==> config.mk <==
export PLATFORM = ihp-sg13g2
export DESIGN_NAME = prism_sp_puzzle_axi_rd_arbiter
export DESIGN_NICKNAME = d
export VERILOG_FILES = /design/src/rtl/prism_sp_config_pkg.sv /design/src/rtl/prism_sp_rd_route_fifo.sv /design/src/rtl/prism_sp_puzzle_axi_rd_arbiter.sv
export SDC_FILE = /design/constraint.sdc
export NUM_CORES = 1
export LEC_CHECK = 0
export ABC_CLOCK_PERIOD_IN_PS = 1350
export BUFFER_PORTS_ARGS = -buffer_cell sg13g2_buf_1
export CORE_ASPECT_RATIO = 0.9
export CORE_MARGIN = 17
export CORE_UTILIZATION = 39
export CTS_CLUSTER_SIZE = 8
export DETAILED_ROUTE_END_ITERATION = 8
export PLACE_DENSITY = 0.82
export RECOVER_POWER = 100
export SLEW_MARGIN = 30
export SYNTH_ARGS = -nofsm -noshare
export SYNTH_HDL_FRONTEND = slang
export SYNTH_SLANG_ARGS = --single-unit
export TNS_END_PERCENT = 1
==> constraint.sdc <==
create_clock -name clock -period 1.35 [get_ports clock]
set_input_delay 0.2025 -clock clock [delete_from_list [all_inputs] [get_ports clock]]
set_output_delay 0.2025 -clock clock [all_outputs]
set_load 0.01 [all_outputs]
==> src/rtl/prism_sp_config_pkg.sv <==
`default_nettype none
// ============================================================================
// Module      : prism_sp_config (package)
// Description : Shared constants and types for the TX-path AXI read arbiter.
// Revision    : 1.0 - initial release
// ============================================================================
package prism_sp_config;

    localparam int SYSTEM_ADDR_WIDTH         = 64;
    localparam int DEFAULT_MAX_OUTSTANDING   = 4;
    localparam int MAX_N_REQ                 = 4;

    // Sized for the largest supported requester count so every build shares one type
    typedef logic [$clog2(MAX_N_REQ)-1:0] rd_req_idx_t;

    typedef enum logic [0:0] {
        S_IDLE  = 1'b0,
        S_GRANT = 1'b1
    } ar_state_t;

endpackage
`default_nettype wire

==> src/rtl/prism_sp_rd_route_fifo.sv <==
`default_nettype none
// ============================================================================
// Module      : prism_sp_rd_route_fifo
// Description : In-order FIFO of requester indices steering R bursts back.
// Revision    : 1.0 - initial release
// ============================================================================
module prism_sp_rd_route_fifo
    import prism_sp_config::*;
#(
    parameter int DEPTH = DEFAULT_MAX_OUTSTANDING
) (
    input  logic                       clk,
    input  logic                       rst_n,
    input  logic                       i_push,
    input  rd_req_idx_t                i_push_idx,
    input  logic                       i_pop,
    output rd_req_idx_t                o_head,
    output logic [$clog2(DEPTH):0]     o_count,
    output logic                       o_full,
    output logic                       o_empty
);

    localparam int c_ptr_w = $clog2(DEPTH);

    rd_req_idx_t          r_mem [DEPTH];
    logic [c_ptr_w-1:0]   r_wr_ptr;
    logic [c_ptr_w-1:0]   r_rd_ptr;
    logic [c_ptr_w:0]     r_count;
    logic                 w_do_push;
    logic                 w_do_pop;

    assign o_full    = (r_count == (c_ptr_w+1)'(DEPTH));
    assign o_empty   = (r_count == '0);
    assign o_count   = r_count;
    assign o_head    = r_mem[r_rd_ptr];
    assign w_do_push = i_push && !o_full;
    assign w_do_pop  = i_pop && !o_empty;

    always_ff @(posedge clk) begin
        if (w_do_push) begin
            r_mem[r_wr_ptr] <= i_push_idx;
        end
    end

    // Pointers wrap naturally because DEPTH is a power of two
    always_ff @(posedge clk or negedge rst_n) begin
        if (!rst_n) begin
            r_wr_ptr <= '0;
            r_rd_ptr <= '0;
            r_count  <= '0;
        end else begin
            if (w_do_push) r_wr_ptr <= r_wr_ptr + 1'b1;
            if (w_do_pop)  r_rd_ptr <= r_rd_ptr + 1'b1;
            case ({w_do_push, w_do_pop})
                2'b10:   r_count <= r_count + 1'b1;
                2'b01:   r_count <= r_count - 1'b1;
                default: r_count <= r_count;
            endcase
        end
    end

endmodule
`default_nettype wire

==> src/rtl/prism_sp_puzzle_axi_rd_arbiter.sv <==
`default_nettype none
// ============================================================================
// Module      : prism_sp_puzzle_axi_rd_arbiter
// Description : Round-robin AR arbiter with in-order R routing for one AXI ID.
// Revision    : 1.0 - initial release
// ============================================================================
module prism_sp_puzzle_axi_rd_arbiter
    import prism_sp_config::*;
#(
    parameter int N_REQ           = 2,
    parameter int ADDR_WIDTH      = SYSTEM_ADDR_WIDTH,
    parameter int DATA_WIDTH      = 128,
    parameter int MAX_OUTSTANDING = DEFAULT_MAX_OUTSTANDING
) (
    input  logic                            clock,
    input  logic                            resetn,
    input  logic [N_REQ-1:0]                s_arvalid,
    output logic [N_REQ-1:0]                s_arready,
    input  logic [N_REQ*ADDR_WIDTH-1:0]     s_araddr,
    input  logic [N_REQ*8-1:0]              s_arlen,
    output logic [N_REQ-1:0]                s_rvalid,
    input  logic [N_REQ-1:0]                s_rready,
    output logic [DATA_WIDTH-1:0]           s_rdata,
    output logic                            s_rlast,
    output logic [1:0]                      s_rresp,
    output logic                            m_arvalid,
    input  logic                            m_arready,
    output logic [ADDR_WIDTH-1:0]           m_araddr,
    output logic [7:0]                      m_arlen,
    input  logic                            m_rvalid,
    output logic                            m_rready,
    input  logic [DATA_WIDTH-1:0]           m_rdata,
    input  logic                            m_rlast,
    input  logic [1:0]                      m_rresp,
    output logic [$clog2(MAX_OUTSTANDING):0] outstanding,
    output logic                            err_orphan_r
);

    ar_state_t             r_state, w_state_nxt;
    rd_req_idx_t           r_idx, r_rr_ptr, w_pick, w_head;
    logic [ADDR_WIDTH-1:0] r_addr, w_sel_addr;
    logic [7:0]            r_len, w_sel_len;
    logic                  r_err_orphan;
    logic                  w_load, w_ar_hs, w_pop, w_sel_valid, w_head_ready;
    logic                  w_fifo_full, w_fifo_empty;

    // First requester at or after ptr, wrapping; smallest offset wins
    function automatic rd_req_idx_t rr_pick(input logic [N_REQ-1:0] req, input rd_req_idx_t ptr);
        rd_req_idx_t pick;
        pick = ptr;
        for (int k = N_REQ-1; k >= 0; k--) begin
            for (int i = 0; i < N_REQ; i++) begin
                if (req[i] && (i == (int'(ptr) + k) % N_REQ)) pick = rd_req_idx_t'(i);
            end
        end
        return pick;
    endfunction

    always_comb begin
        w_pick      = rr_pick(s_arvalid, r_rr_ptr);
        w_sel_addr  = '0;
        w_sel_len   = '0;
        w_sel_valid = 1'b0;
        for (int i = 0; i < N_REQ; i++) begin
            if (rd_req_idx_t'(i) == w_pick) begin
                w_sel_addr = s_araddr[i*ADDR_WIDTH +: ADDR_WIDTH];
                w_sel_len  = s_arlen[i*8 +: 8];
            end
            if (rd_req_idx_t'(i) == r_idx) w_sel_valid = s_arvalid[i];
        end
    end

    always_comb begin
        w_state_nxt = r_state;
        w_load      = 1'b0;
        case (r_state)
            S_IDLE: begin
                if (!w_fifo_full && (|s_arvalid)) begin
                    w_load      = 1'b1;
                    w_state_nxt = S_GRANT;
                end
            end
            S_GRANT: begin
                if (m_arready) w_state_nxt = S_IDLE;
            end
            default: w_state_nxt = S_IDLE;
        endcase
    end

    assign m_arvalid = (r_state == S_GRANT);
    assign m_araddr  = r_addr;
    assign m_arlen   = r_len;
    assign w_ar_hs   = m_arvalid && m_arready;

    always_ff @(posedge clock or negedge resetn) begin
        if (!resetn) begin
            r_state      <= S_IDLE;
            r_idx        <= '0;
            r_addr       <= '0;
            r_len        <= '0;
            r_rr_ptr     <= '0;
            r_err_orphan <= 1'b0;
        end else begin
            r_state <= w_state_nxt;
            if (w_load) begin
                r_idx  <= w_pick;
                r_addr <= w_sel_addr;
                r_len  <= w_sel_len;
            end
            if (w_ar_hs) begin
                r_rr_ptr <= (r_idx == rd_req_idx_t'(N_REQ-1)) ? '0 : rd_req_idx_t'(r_idx + 1'b1);
            end
            if (m_rvalid && w_fifo_empty) r_err_orphan <= 1'b1;
        end
    end

    always_comb begin
        s_arready    = '0;
        s_rvalid     = '0;
        w_head_ready = 1'b0;
        for (int i = 0; i < N_REQ; i++) begin
            if (rd_req_idx_t'(i) == r_idx)  s_arready[i] = w_ar_hs;
            if (rd_req_idx_t'(i) == w_head) begin
                s_rvalid[i]  = m_rvalid && !w_fifo_empty;
                w_head_ready = s_rready[i];
            end
        end
    end

    assign m_rready     = w_head_ready && !w_fifo_empty;
    assign w_pop        = m_rvalid && m_rready && m_rlast;
    assign s_rdata      = m_rdata;
    assign s_rlast      = m_rlast;
    assign s_rresp      = m_rresp;
    assign err_orphan_r = r_err_orphan;

    prism_sp_rd_route_fifo #(
        .DEPTH (MAX_OUTSTANDING)
    ) u_route_fifo (
        .clk        (clock),
        .rst_n      (resetn),
        .i_push     (w_ar_hs),
        .i_push_idx (r_idx),
        .i_pop      (w_pop),
        .o_head     (w_head),
        .o_count    (outstanding),
        .o_full     (w_fifo_full),
        .o_empty    (w_fifo_empty)
    );

`ifndef SYNTHESIS
    a_grant_req_held: assert property (@(posedge clock) disable iff (!resetn)
        (r_state == S_GRANT) |-> w_sel_valid);
`endif

endmodule
`default_nettype wire

==> flow_summary_export.csv, run 1 <==
group,metric,value,unit
run_status,status,"finished with violations",
run_status,violations,"fanout limit",
floorplanning,start_util,40.4,%
critical_path,crit_family,"multiplexers",
logic_synthesis,yosysSeqAreaShare,53.3,%
critical_path,cp_max_fo,3,
timing,setup_viol,0,
logic_synthesis,synth_area_per_cell,15.7,sq um
floorplanning,die_w,190,um
timing,finalCriticalPeriod,1.31,ns
critical_path,crit_arrival,1.11,ns
place,dp_cells,695,
logic_synthesis,synth_top_area_cell,"dfrbpq_1",
global_routing,grt.total_usage,8.47,%
critical_path,worst-path-buf-inv,1,
routing,drcViolationCount,0,
floorplanning,die_area,33100,sq um
logic_synthesis,synth_area,8540,sq um
timing,slew_violations,0,
global_routing,grt_antenna_before_repair,0,
critical_path,worst_setup_path_start_kind,"flop",
routing,wl_per_cell,29.8,um
routing,vias,4166,
place,routabilityCongestion,0.605,
timing,fin_skew,0.00872,ns
routing,wl_metal4,316,um
critical_path,end_kind,"output pin",
timing,drv_fanout,1,
logic_synthesis,yosysTopAreaCellShare,53.3,%
finish,antenna_cells,0,
power_and_ir_drop,p_per_area,1130,nW/um^2
finish,n_fill_cell,1194,
worst_hold_path,hold_path.class,"in -> reg",
timing,fmax,0.764,GHz
logic_synthesis,yosys_warnings,1,
logic_synthesis,ys_seq_elements,93,
place,port_buffers,235,
timing,maxSlewHeadroom,89.4,%
floorplanning,fp.dieH,174,um
routing,ant_nets,0,
routing,drtIter0Drc,135,
power_and_ir_drop,vdd_ir_drop_max,10.6,mV
finish,fin_cells,721,
timing,fin_hold_ws,0.114,ns
clock_network,cts-buffers-inserted,17,
power_and_ir_drop,power.leakage,732,nW
critical_path,r2r_cells,7,
place,dp_hpwl,18000,um
clock_network,cts_max_level,4,
critical_path,path_cells,"mux4_1 > mux2_2 > and2_1 > buf_2",
global_routing,grt_pass1_vias,4544,
floorplanning,pin_count,496,
clock_network,cts.clk_slew.worst_paths,0.03,ns
routing,metal2_length,9750,um
global_routing,grt_remaining_overflow,0,
critical_path,worstPathRequired,1.15,ns
floorplanning,rows,36,
timing,final.setup.tns,0,ns
critical_path,crit_path_max_incr_delay,0.26,ns
finish,final_util,49.8,%
routing,firstDrtPassIters,4,
finish,drive_above_1_share,6.24,%
global_routing,grt_max_degree,17,
critical_path,slowest_stage,"mux4_1",
timing,rsz0062_at_grt,"yes",
clock_network,cts_root_buf,"buf_8",
worst_hold_path,hold_path_depth,3,
finish,area_delta_synth_final,23.4,%
floorplanning,well_tap_count,0,
global_routing,grt_first_pass_wirelength,31600,um
timing,fin_crit_sh,96.9,%
logic_synthesis,synth_flop_cell,"dfrbpq_1",
routing,wl_metal3,11500,um
critical_path,cp_num_cells,4,
logic_synthesis,synth.distinct_cells,30,
logic_synthesis,synth_area_leaders,"dfrbpq_1 53%, buf_1 14%, a22oi_1 9.1%",
critical_path,critPathKind,"reg -> out",
job,cap_violations,0,
timing,hold_viol,0,
floorplanning,core_area,21200,sq um
logic_synthesis,netlist_instances,545,
timing,worstMarginPinSlew,0.265,ns
clock_network,clockBufferDepth,2,
routing,post_drt_via_cell_ratio,5.78,
clock_network,cts_tree,"done",
place,dpl_cell_area,9780,sq um
finish,fin_area,10500,sq um
clock_network,clk_latency,0.30,ns
clock_network,clock-sinks,93,
finish,fin_nets,1003,
routing,drt-total-wl,21500,um
[layout by cell type (no fill, tap or decap), drive strengths merged]
master	n
buf	330
dfrbpq	93
nor2	76
a21oi	76
a22oi	72
nand2	8
tiehi	8
mux2	8
inv	7
o21ai	7
xnor2	6
nor3	6
and2	5
nand3	3
mux4	2
nand2b	2
a21o	2
nor2b	2
or2	2
nor4	1
nand3b	1
nand4	1
and3	1
a221oi	1
xor2	1
[registers in the layout, indices dropped and copies added, names as in the netlist]
signal / count
u_route_fifo.o_count: 3
r_rr_ptr: 2
u_route_fifo.r_mem: 8
m_arlen: 8
m_arvalid: 1
u_route_fifo.r_rd_ptr: 2
err_orphan_r: 1
r_idx: 2
m_araddr: 64
u_route_fifo.r_wr_ptr: 2
[synthesized netlist by cell type (2+ instances only)]
master	instances
nand3_1	3
buf_1	163
a21oi_1	75
mux4_1	2
nand2_1	8
o21ai_1	7
xnor2_1	6
a22oi_1	72
and2_1	5
mux2_1	7
nor3_1	4
nand2b_1	2
nor3_2	2
nor2_1	76
dfrbpq_1	93
inv_1	4
a21o_1	2
nor2b_1	2
[routing by layer]
| metal | GRT usage, % | share of wire [%] | up-vias |
|---|---|---|---|
| Metal1 | - | - | 2175 |
| Metal2 | 17.7 | 45 | 1930 |
| Metal3 | 16.0 | 53 | 59 |
| Metal4 | 0.307 | 1.5 | 2 |
| Metal5 | 0 | 0.023 | - |
[worst paths after layout]
path / start / end / slack (ns)
setup / recovery: u_route_fifo.r_rd_ptr[0]$_DFFE_PN0P_ / m_rready / 0.04
hold / removal: s_araddr[117] / m_araddr[53]$_DFFE_PN0P_ / 0.11
setup reg to reg: u_route_fifo.r_rd_ptr[0]$_DFFE_PN0P_ / u_route_fifo.o_count[1]$_DFFE_PN0P_ / 0.10
hold reg to reg: err_orphan_r$_DFFE_PN0P_ / err_orphan_r$_DFFE_PN0P_ / 0.28
max in group asynchronous: resetn / m_araddr[59]$_DFFE_PN0P_ / 0.56
min in group asynchronous: resetn / m_araddr[40]$_DFFE_PN0P_ / 0.26
[power by group]
part / switching [W] / total, W / internal (W)
logic: 0.00196 / 0.00341 / 0.00144
clock network: 0.000812 / 0.00259 / 0.00178
registers: 0.000470 / 0.00592 / 0.00545
total: 0.00324 / 0.0119 / 0.00867
[cells by family after synthesis]
family,after synthesis,share of synthesized area (%)
DFF,93,53.3
and+or+nand+nor,108,10.0
xor gates and xnor gates,7,1.19
other,1,0.0850
AOI/OAI and AO/OA,158,18.5
buffers and inverters,168,14.3
muxes,10,2.61
[area by class of cell]
cell class | count | area, sq um | area share [%]
sequential | 93 | 4560 | 43.2
multi-input combinational | 283 | 2770 | 26.3
clock buffer | 17 | 749 | 7.11
clock inverter | 3 | 16.3 | 0.155
timing repair buffer | 313 | 2370 | 22.5
tie | 8 | 58.1 | 0.551
inverter | 4 | 21.8 | 0.206
[per-stage QoR]
step | setup slack, ns | power (W)
3_3_place_gp | 0.0737 | 0.00924
3_5_place_dp | 0.0286 | 0.00936
2_1_floorplan | 0.168 | 0.00781
6_report | 0.0415 | 0.0119
4_1_cts | 0.00779 | 0.0120
5_1_grt | -0.0277 | 0.0126
[worst register-to-register path, stage by stage (launching register included)]
cell      delay, ns
dfrbpq_2       0.22
mux4_1         0.25
nor3_2         0.12
buf_1          0.11
nand3_1        0.10
buf_2          0.11
mux2_1         0.14
xnor2_1        0.08
[timing repair]
item                                    CTS  global route
hold buffers                              0             0
endpoints found under the setup margin    4             5
setup buffers                             4             2
gates resized for setup                   1             5
pin swaps                                 1             3
Power figures use the tool's default switching activity.
==> run 2, diff against run 1 <==
--- a/config.mk
+++ b/config.mk
@@ -5,7 +5,7 @@
 export SDC_FILE = /design/constraint.sdc
 export NUM_CORES = 1
 export LEC_CHECK = 0
-export ABC_CLOCK_PERIOD_IN_PS = 1350
+export ABC_CLOCK_PERIOD_IN_PS = 1300
 export BUFFER_PORTS_ARGS = -buffer_cell sg13g2_buf_1
 export CORE_ASPECT_RATIO = 0.9
 export CORE_MARGIN = 17
==> constraint.sdc (replaced) <==
create_clock -name clock -period 1.3 [get_ports clock]
set_input_delay 0.26 -clock clock [delete_from_list [all_inputs] [get_ports clock]]
set_output_delay 0.26 -clock clock [all_outputs]
set_load 0.01 [all_outputs]
==> flow_summary_export.csv, run 2 (synthesized netlist as in run 1, its figures left out) <==
group,metric,value,unit
run_status,status,"finished with violations",
run_status,violations,"fanout limit, setup timing",
global_routing,grt_remaining_overflow,0,
floorplanning,core_area,21200,sq um
routing,ant_nets,0,
finish,n_fill_cell,1226,
clock_network,clock-sinks,93,
power_and_ir_drop,clkPwrFrac,21.9,%
finish,antenna_cells,0,
floorplanning,pin_count,496,
place,dp_cells,700,
floorplanning,die_w,190,um
clock_network,cts_hold_buf,0,
clock_network,cts.clk_slew.worst_paths,0.03,ns
global_routing,grt_pass1_vias,4634,
worst_hold_path,hold_path.class,"in -> reg",
routing,drt-total-wl,22300,um
timing,drv_fanout,1,
clock_network,cts_tree,"done",
critical_path,end_kind,"output pin",
routing,post_drt_via_cell_ratio,5.87,
critical_path,crit_arrival,1.16,ns
finish,area_delta_synth_final,23.5,%
global_routing,grt.total_usage,8.81,%
timing,maxSlewHeadroom,87.5,%
timing,fin_hold_ws,0.168,ns
power_and_ir_drop,vdd_ir_drop_max,12.4,mV
critical_path,critPathKind,"reg -> out",
timing,fin_crit_sh,109,%
floorplanning,rows,36,
finish,fin_cells,725,
power_and_ir_drop,p_per_area,1170,nW/um^2
routing,drtIter0Drc,168,
power_and_ir_drop,seqPwrFrac,49.9,%
timing,rsz0062_at_grt,"yes",
clock_network,cts_root_buf,"buf_8",
routing,wl_per_cell,30.8,um
routing,drcViolationCount,0,
routing,vias,4254,
power_and_ir_drop,p_int,0.00897,W
floorplanning,die_area,33100,sq um
place,port_buffers,235,
power_and_ir_drop,power.combinational.fraction,28.3,%
timing,setup_ws,-0.121,ns
floorplanning,start_util,40.4,%
power_and_ir_drop,power.leakage,727,nW
global_routing,grt_antenna_before_repair,0,
timing,hold_viol,0,
global_routing,grt_max_degree,17,
power_and_ir_drop,netSwitchingPower,0.00340,W
finish,ff_latch_area,4560,sq um
critical_path,worst_setup_path_start_kind,"flop",
critical_path,worstPathRequired,1.04,ns
place,dp_hpwl,18500,um
finish,drive_above_1_share,5.93,%
timing,slew_violations,0,
timing,setup_viol,6,
routing,firstDrtPassIters,4,
power_and_ir_drop,switching_share,27.5,%
power_and_ir_drop,p_total,0.0124,W
critical_path,cp_max_fo,3,
clock_network,cts_max_level,4,
place,routabilityCongestion,0.603,
job,cap_violations,0,
clock_network,clk_latency,0.30,ns
timing,fin_skew,0.00640,ns
clock_network,clockBufferDepth,2,
timing,fmax,0.704,GHz
floorplanning,fp.dieH,174,um
clock_network,cts-buffers-inserted,17,
global_routing,grt_first_pass_wirelength,32800,um
timing,finalCriticalPeriod,1.42,ns
finish,multi_input_area,2760,sq um
timing,worstMarginPinSlew,0.313,ns
place,dp_slack,0.00112,ns
finish,largest_reg_flops,64,
finish,final_common_cell,"buf_1",
floorplanning,well_tap_count,0,
finish,fin_nets,1007,
timing,final.setup.tns,-0.329,ns
finish,mostFrequentLayoutCells,"297 x buf_1, 91 x dfrbpq_1, 76 x nor2_1, 76 x a21oi_1, 72 x a22oi_1",
[run 2: timing repair]
action,in CTS,in global routing
pin swaps,1,3
resized for setup,5,5
setup buffers,3,3
endpoints found under the setup margin,3,15
[run 2: layout make-up]
| cell class | instances | area share [%] |
|---|---|---|
| clock buffers | 17 | 7.10 |
| clock inverters | 3 | 0.155 |
| inverters | 4 | 0.206 |
| multi-input cells | 283 | 26.2 |
| flip-flops and latches | 93 | 43.2 |
| tie cells | 8 | 0.550 |
| repair buffers | 317 | 22.6 |
[run 2: power by group through the flow]
stage / Sequential (W) / Combinational, W / Clock [W]
floorplan: 0.00633 / 0.00179 / 0
global placement: 0.00617 / 0.00354 / 0
detailed placement: 0.00618 / 0.00366 / 0
CTS: 0.00617 / 0.00369 / 0.00276
global route: 0.00627 / 0.00390 / 0.00287
finish: 0.00617 / 0.00350 / 0.00270
[run 2: through the flow]
stage,util (%),area (sq um)
after detailed placement,46.8,9910
after global routing,49.9,10600
after floorplan,-,8590
after CTS,50.6,10700
final,49.9,10600
after global placement,46.8,9890
[run 2: worst max-delay path, cell delays in order, from the launching register on]
cell and delay [ns]:
dfrbpq_2 0.20, buf_1 0.10, mux4_1 0.25, mux2_2 0.16, and2_1 0.08, buf_2 0.08
[run 2: path summary, 6_finish.rpt]
path	from	end	slack, ns	depth (start not counted)
hold reg to reg	err_orphan_r$_DFFE_PN0P_	err_orphan_r$_DFFE_PN0P_	0.28	1
setup reg to reg	u_route_fifo.r_rd_ptr[0]$_DFFE_PN0P_	u_route_fifo.o_count[2]$_DFFE_PN0P_	-0.02	7
hold / removal	s_araddr[67]	m_araddr[3]$_DFFE_PN0P_	0.17	3
max in group asynchronous	resetn	err_orphan_r$_DFFE_PN0P_	0.30	4
setup / recovery	u_route_fifo.r_rd_ptr[0]$_DFFE_PN0P_	m_rready	-0.12	5
min in group asynchronous	resetn	m_araddr[40]$_DFFE_PN0P_	0.25	1
[run 2: layer usage]
layer | global-route usage [%] | share of wire [%] | up-vias | wire (um)
Metal4 | 0.307 | 1.7 | 2 | 382
Metal3 | 16.4 | 52 | 80 | 11700
Metal5 | 0 | 0.022 | - | 5
Metal2 | 18.7 | 46 | 1978 | 10300
Metal1 | - | - | 2194 | -
==> run 3, diff against run 2 <==
--- a/config.mk
+++ b/config.mk
@@ -12,6 +12,7 @@
 export CORE_UTILIZATION = 39
 export CTS_CLUSTER_SIZE = 8
 export DETAILED_ROUTE_END_ITERATION = 8
+export MAX_ROUTING_LAYER = Metal4
 export PLACE_DENSITY = 0.82
 export RECOVER_POWER = 100
 export SLEW_MARGIN = 30
==> flow_summary_export.csv, run 3 (synthesized netlist as in run 1, its figures left out) <==
group,metric,value,unit
floorplanning,core_area,21200,sq um
finish,final_common_cell,"buf_1",
critical_path,path_cells,"buf_2 > mux4_1 > mux2_2 > and2_1 > buf_2",
timing,fin_skew,0.00697,ns
global_routing,grt_antenna_before_repair,0,
finish,final_util,50.1,%
floorplanning,start_util,40.4,%
critical_path,r2r_slack,-0.03,ns
critical_path,crit_path_max_incr_delay,0.24,ns
global_routing,grt_pass1_vias,4659,
clock_network,cts_root_buf,"buf_8",
routing,wl_per_cell,30.9,um
floorplanning,die_area,33100,sq um
critical_path,crit_arrival,1.14,ns
timing,drv_fanout,1,
timing,fmax,0.713,GHz
clock_network,cts_max_level,4,
routing,post_drt_via_cell_ratio,5.90,
job,cap_violations,0,
floorplanning,fp.dieH,174,um
routing,drcViolationCount,0,
finish,mostFrequentLayoutCells,"292 x buf_1, 91 x dfrbpq_1, 76 x nor2_1, 76 x a21oi_1, 72 x a22oi_1",
power_and_ir_drop,p_int,0.00903,W
power_and_ir_drop,p_per_area,1170,nW/um^2
floorplanning,well_tap_count,0,
global_routing,grt_first_pass_wirelength,32900,um
finish,area_delta_synth_final,24.0,%
floorplanning,die_w,190,um
clock_network,cts_hold_buf,0,
routing,vias,4280,
clock_network,clk_latency,0.30,ns
routing,ant_nets,0,
timing,hold_viol,0,
finish,antenna_cells,0,
critical_path,end_kind,"output pin",
power_and_ir_drop,vdd_ir_drop_max,12.5,mV
timing,fin_crit_sh,108,%
global_routing,grt.total_usage,12.2,%
run_status,status,"finished with violations",
power_and_ir_drop,power.leakage,727,nW
power_and_ir_drop,power.combinational.fraction,28.7,%
clock_network,cts-buffers-inserted,17,
clock_network,cts_tree,"done",
routing,drt-total-wl,22400,um
clock_network,clockBufferDepth,2,
timing,setup_viol,6,
floorplanning,rows,36,
power_and_ir_drop,netSwitchingPower,0.00341,W
place,routabilityCongestion,0.760,
power_and_ir_drop,p_total,0.0124,W
timing,setup_ws,-0.102,ns
critical_path,cp_max_fo,3,
critical_path,slowest_stage,"mux4_1",
clock_network,cts.clk_slew.worst_paths,0.03,ns
finish,n_fill_cell,1219,
global_routing,grt_max_degree,17,
critical_path,cpMostUsedCell,"buf_2",
routing,firstDrtPassIters,4,
floorplanning,pin_count,496,
timing,worstMarginPinSlew,0.312,ns
clock_network,clock-sinks,93,
routing,drtIter0Drc,143,
power_and_ir_drop,clkPwrFrac,21.8,%
timing,finalCriticalPeriod,1.40,ns
critical_path,critPathKind,"reg -> out",
timing,slew_violations,0,
power_and_ir_drop,seqPwrFrac,49.6,%
finish,fin_nets,1007,
run_status,violations,"fanout limit, setup timing",
finish,drive_above_1_share,6.48,%
timing,maxSlewHeadroom,87.6,%
worst_hold_path,hold_path.class,"in -> reg",
global_routing,grt_remaining_overflow,0,
place,dp_hpwl,18500,um
critical_path,worst_setup_path_start_kind,"flop",
timing,rsz0062_at_grt,"yes",
place,port_buffers,235,
power_and_ir_drop,switching_share,27.4,%
critical_path,worstPathRequired,1.04,ns
timing,final.setup.tns,-0.302,ns
finish,largest_reg_flops,64,
[run 3: through the flow]
step	setup slack, ns	hold WS (ns)	cell area, sq um	cells
2_1_floorplan	0.118	0.262	8590	552
3_3_place_gp	0.0791	0.272	9890	698
3_5_place_dp	0.00112	0.275	9910	700
4_1_cts	-0.0840	0.135	10700	722
5_1_grt	-0.160	0.141	10600	725
6_report	-0.102	0.167	10600	725
[run 3: worst max-delay path, delay by kind of cell, from the launching register on]
kind | cells | cell delay [ns]
buffers and inverters | 2 | 0.17
flip-flops | 1 | 0.20
multiplexers | 2 | 0.40
AND/OR/NAND/NOR | 1 | 0.08
[run 3: what timing repair did]
action,CTS,global route
pin swaps,1,3
resized for setup,5,5
gates cloned,0,0
endpoints found under the setup margin,3,14
setup buffers,3,3
[run 3: cell type report]
cell class / instances / area (sq um) / area share, %
inverter: 4 / 21.8 / 0.205
timing repair buffer: 317 / 2440 / 23.0
tie: 8 / 58.1 / 0.548
multi-input combinational: 283 / 2750 / 26.0
clock buffer: 17 / 749 / 7.07
clock inverter: 3 / 16.3 / 0.154
sequential: 93 / 4560 / 43.0
[run 3: final timing paths]
| check | startpoint | endpoint | depth (start not counted) |
|---|---|---|---|
| max | u_route_fifo.r_rd_ptr[0]$_DFFE_PN0P_ | m_rready | 5 |
| min | s_araddr[67] | m_araddr[3]$_DFFE_PN0P_ | 3 |
| max reg2reg | u_route_fifo.r_rd_ptr[0]$_DFFE_PN0P_ | u_route_fifo.o_count[2]$_DFFE_PN0P_ | 7 |
| min reg2reg | err_orphan_r$_DFFE_PN0P_ | err_orphan_r$_DFFE_PN0P_ | 1 |
| max in group asynchronous | resetn | err_orphan_r$_DFFE_PN0P_ | 4 |
| min in group asynchronous | resetn | m_araddr[40]$_DFFE_PN0P_ | 1 |
[run 3: routing by layer]
layer	track usage [%]	wire length [um]	vias to the layer above
Metal1	-	-	2194
Metal3	16.4	11700	94
Metal2	18.8	10300	1992
Metal4	0.361	409	0
Metal5	-	0	-
[run 3: power groups by stage]
stage          Combinational, W  Clock, W  Sequential, W
2_1_floorplan           0.00179         0        0.00633
3_3_place_gp            0.00354         0        0.00617
3_5_place_dp            0.00366         0        0.00618
4_1_cts                 0.00369   0.00276        0.00617
5_1_grt                 0.00398   0.00288        0.00627
6_report                0.00357   0.00271        0.00616
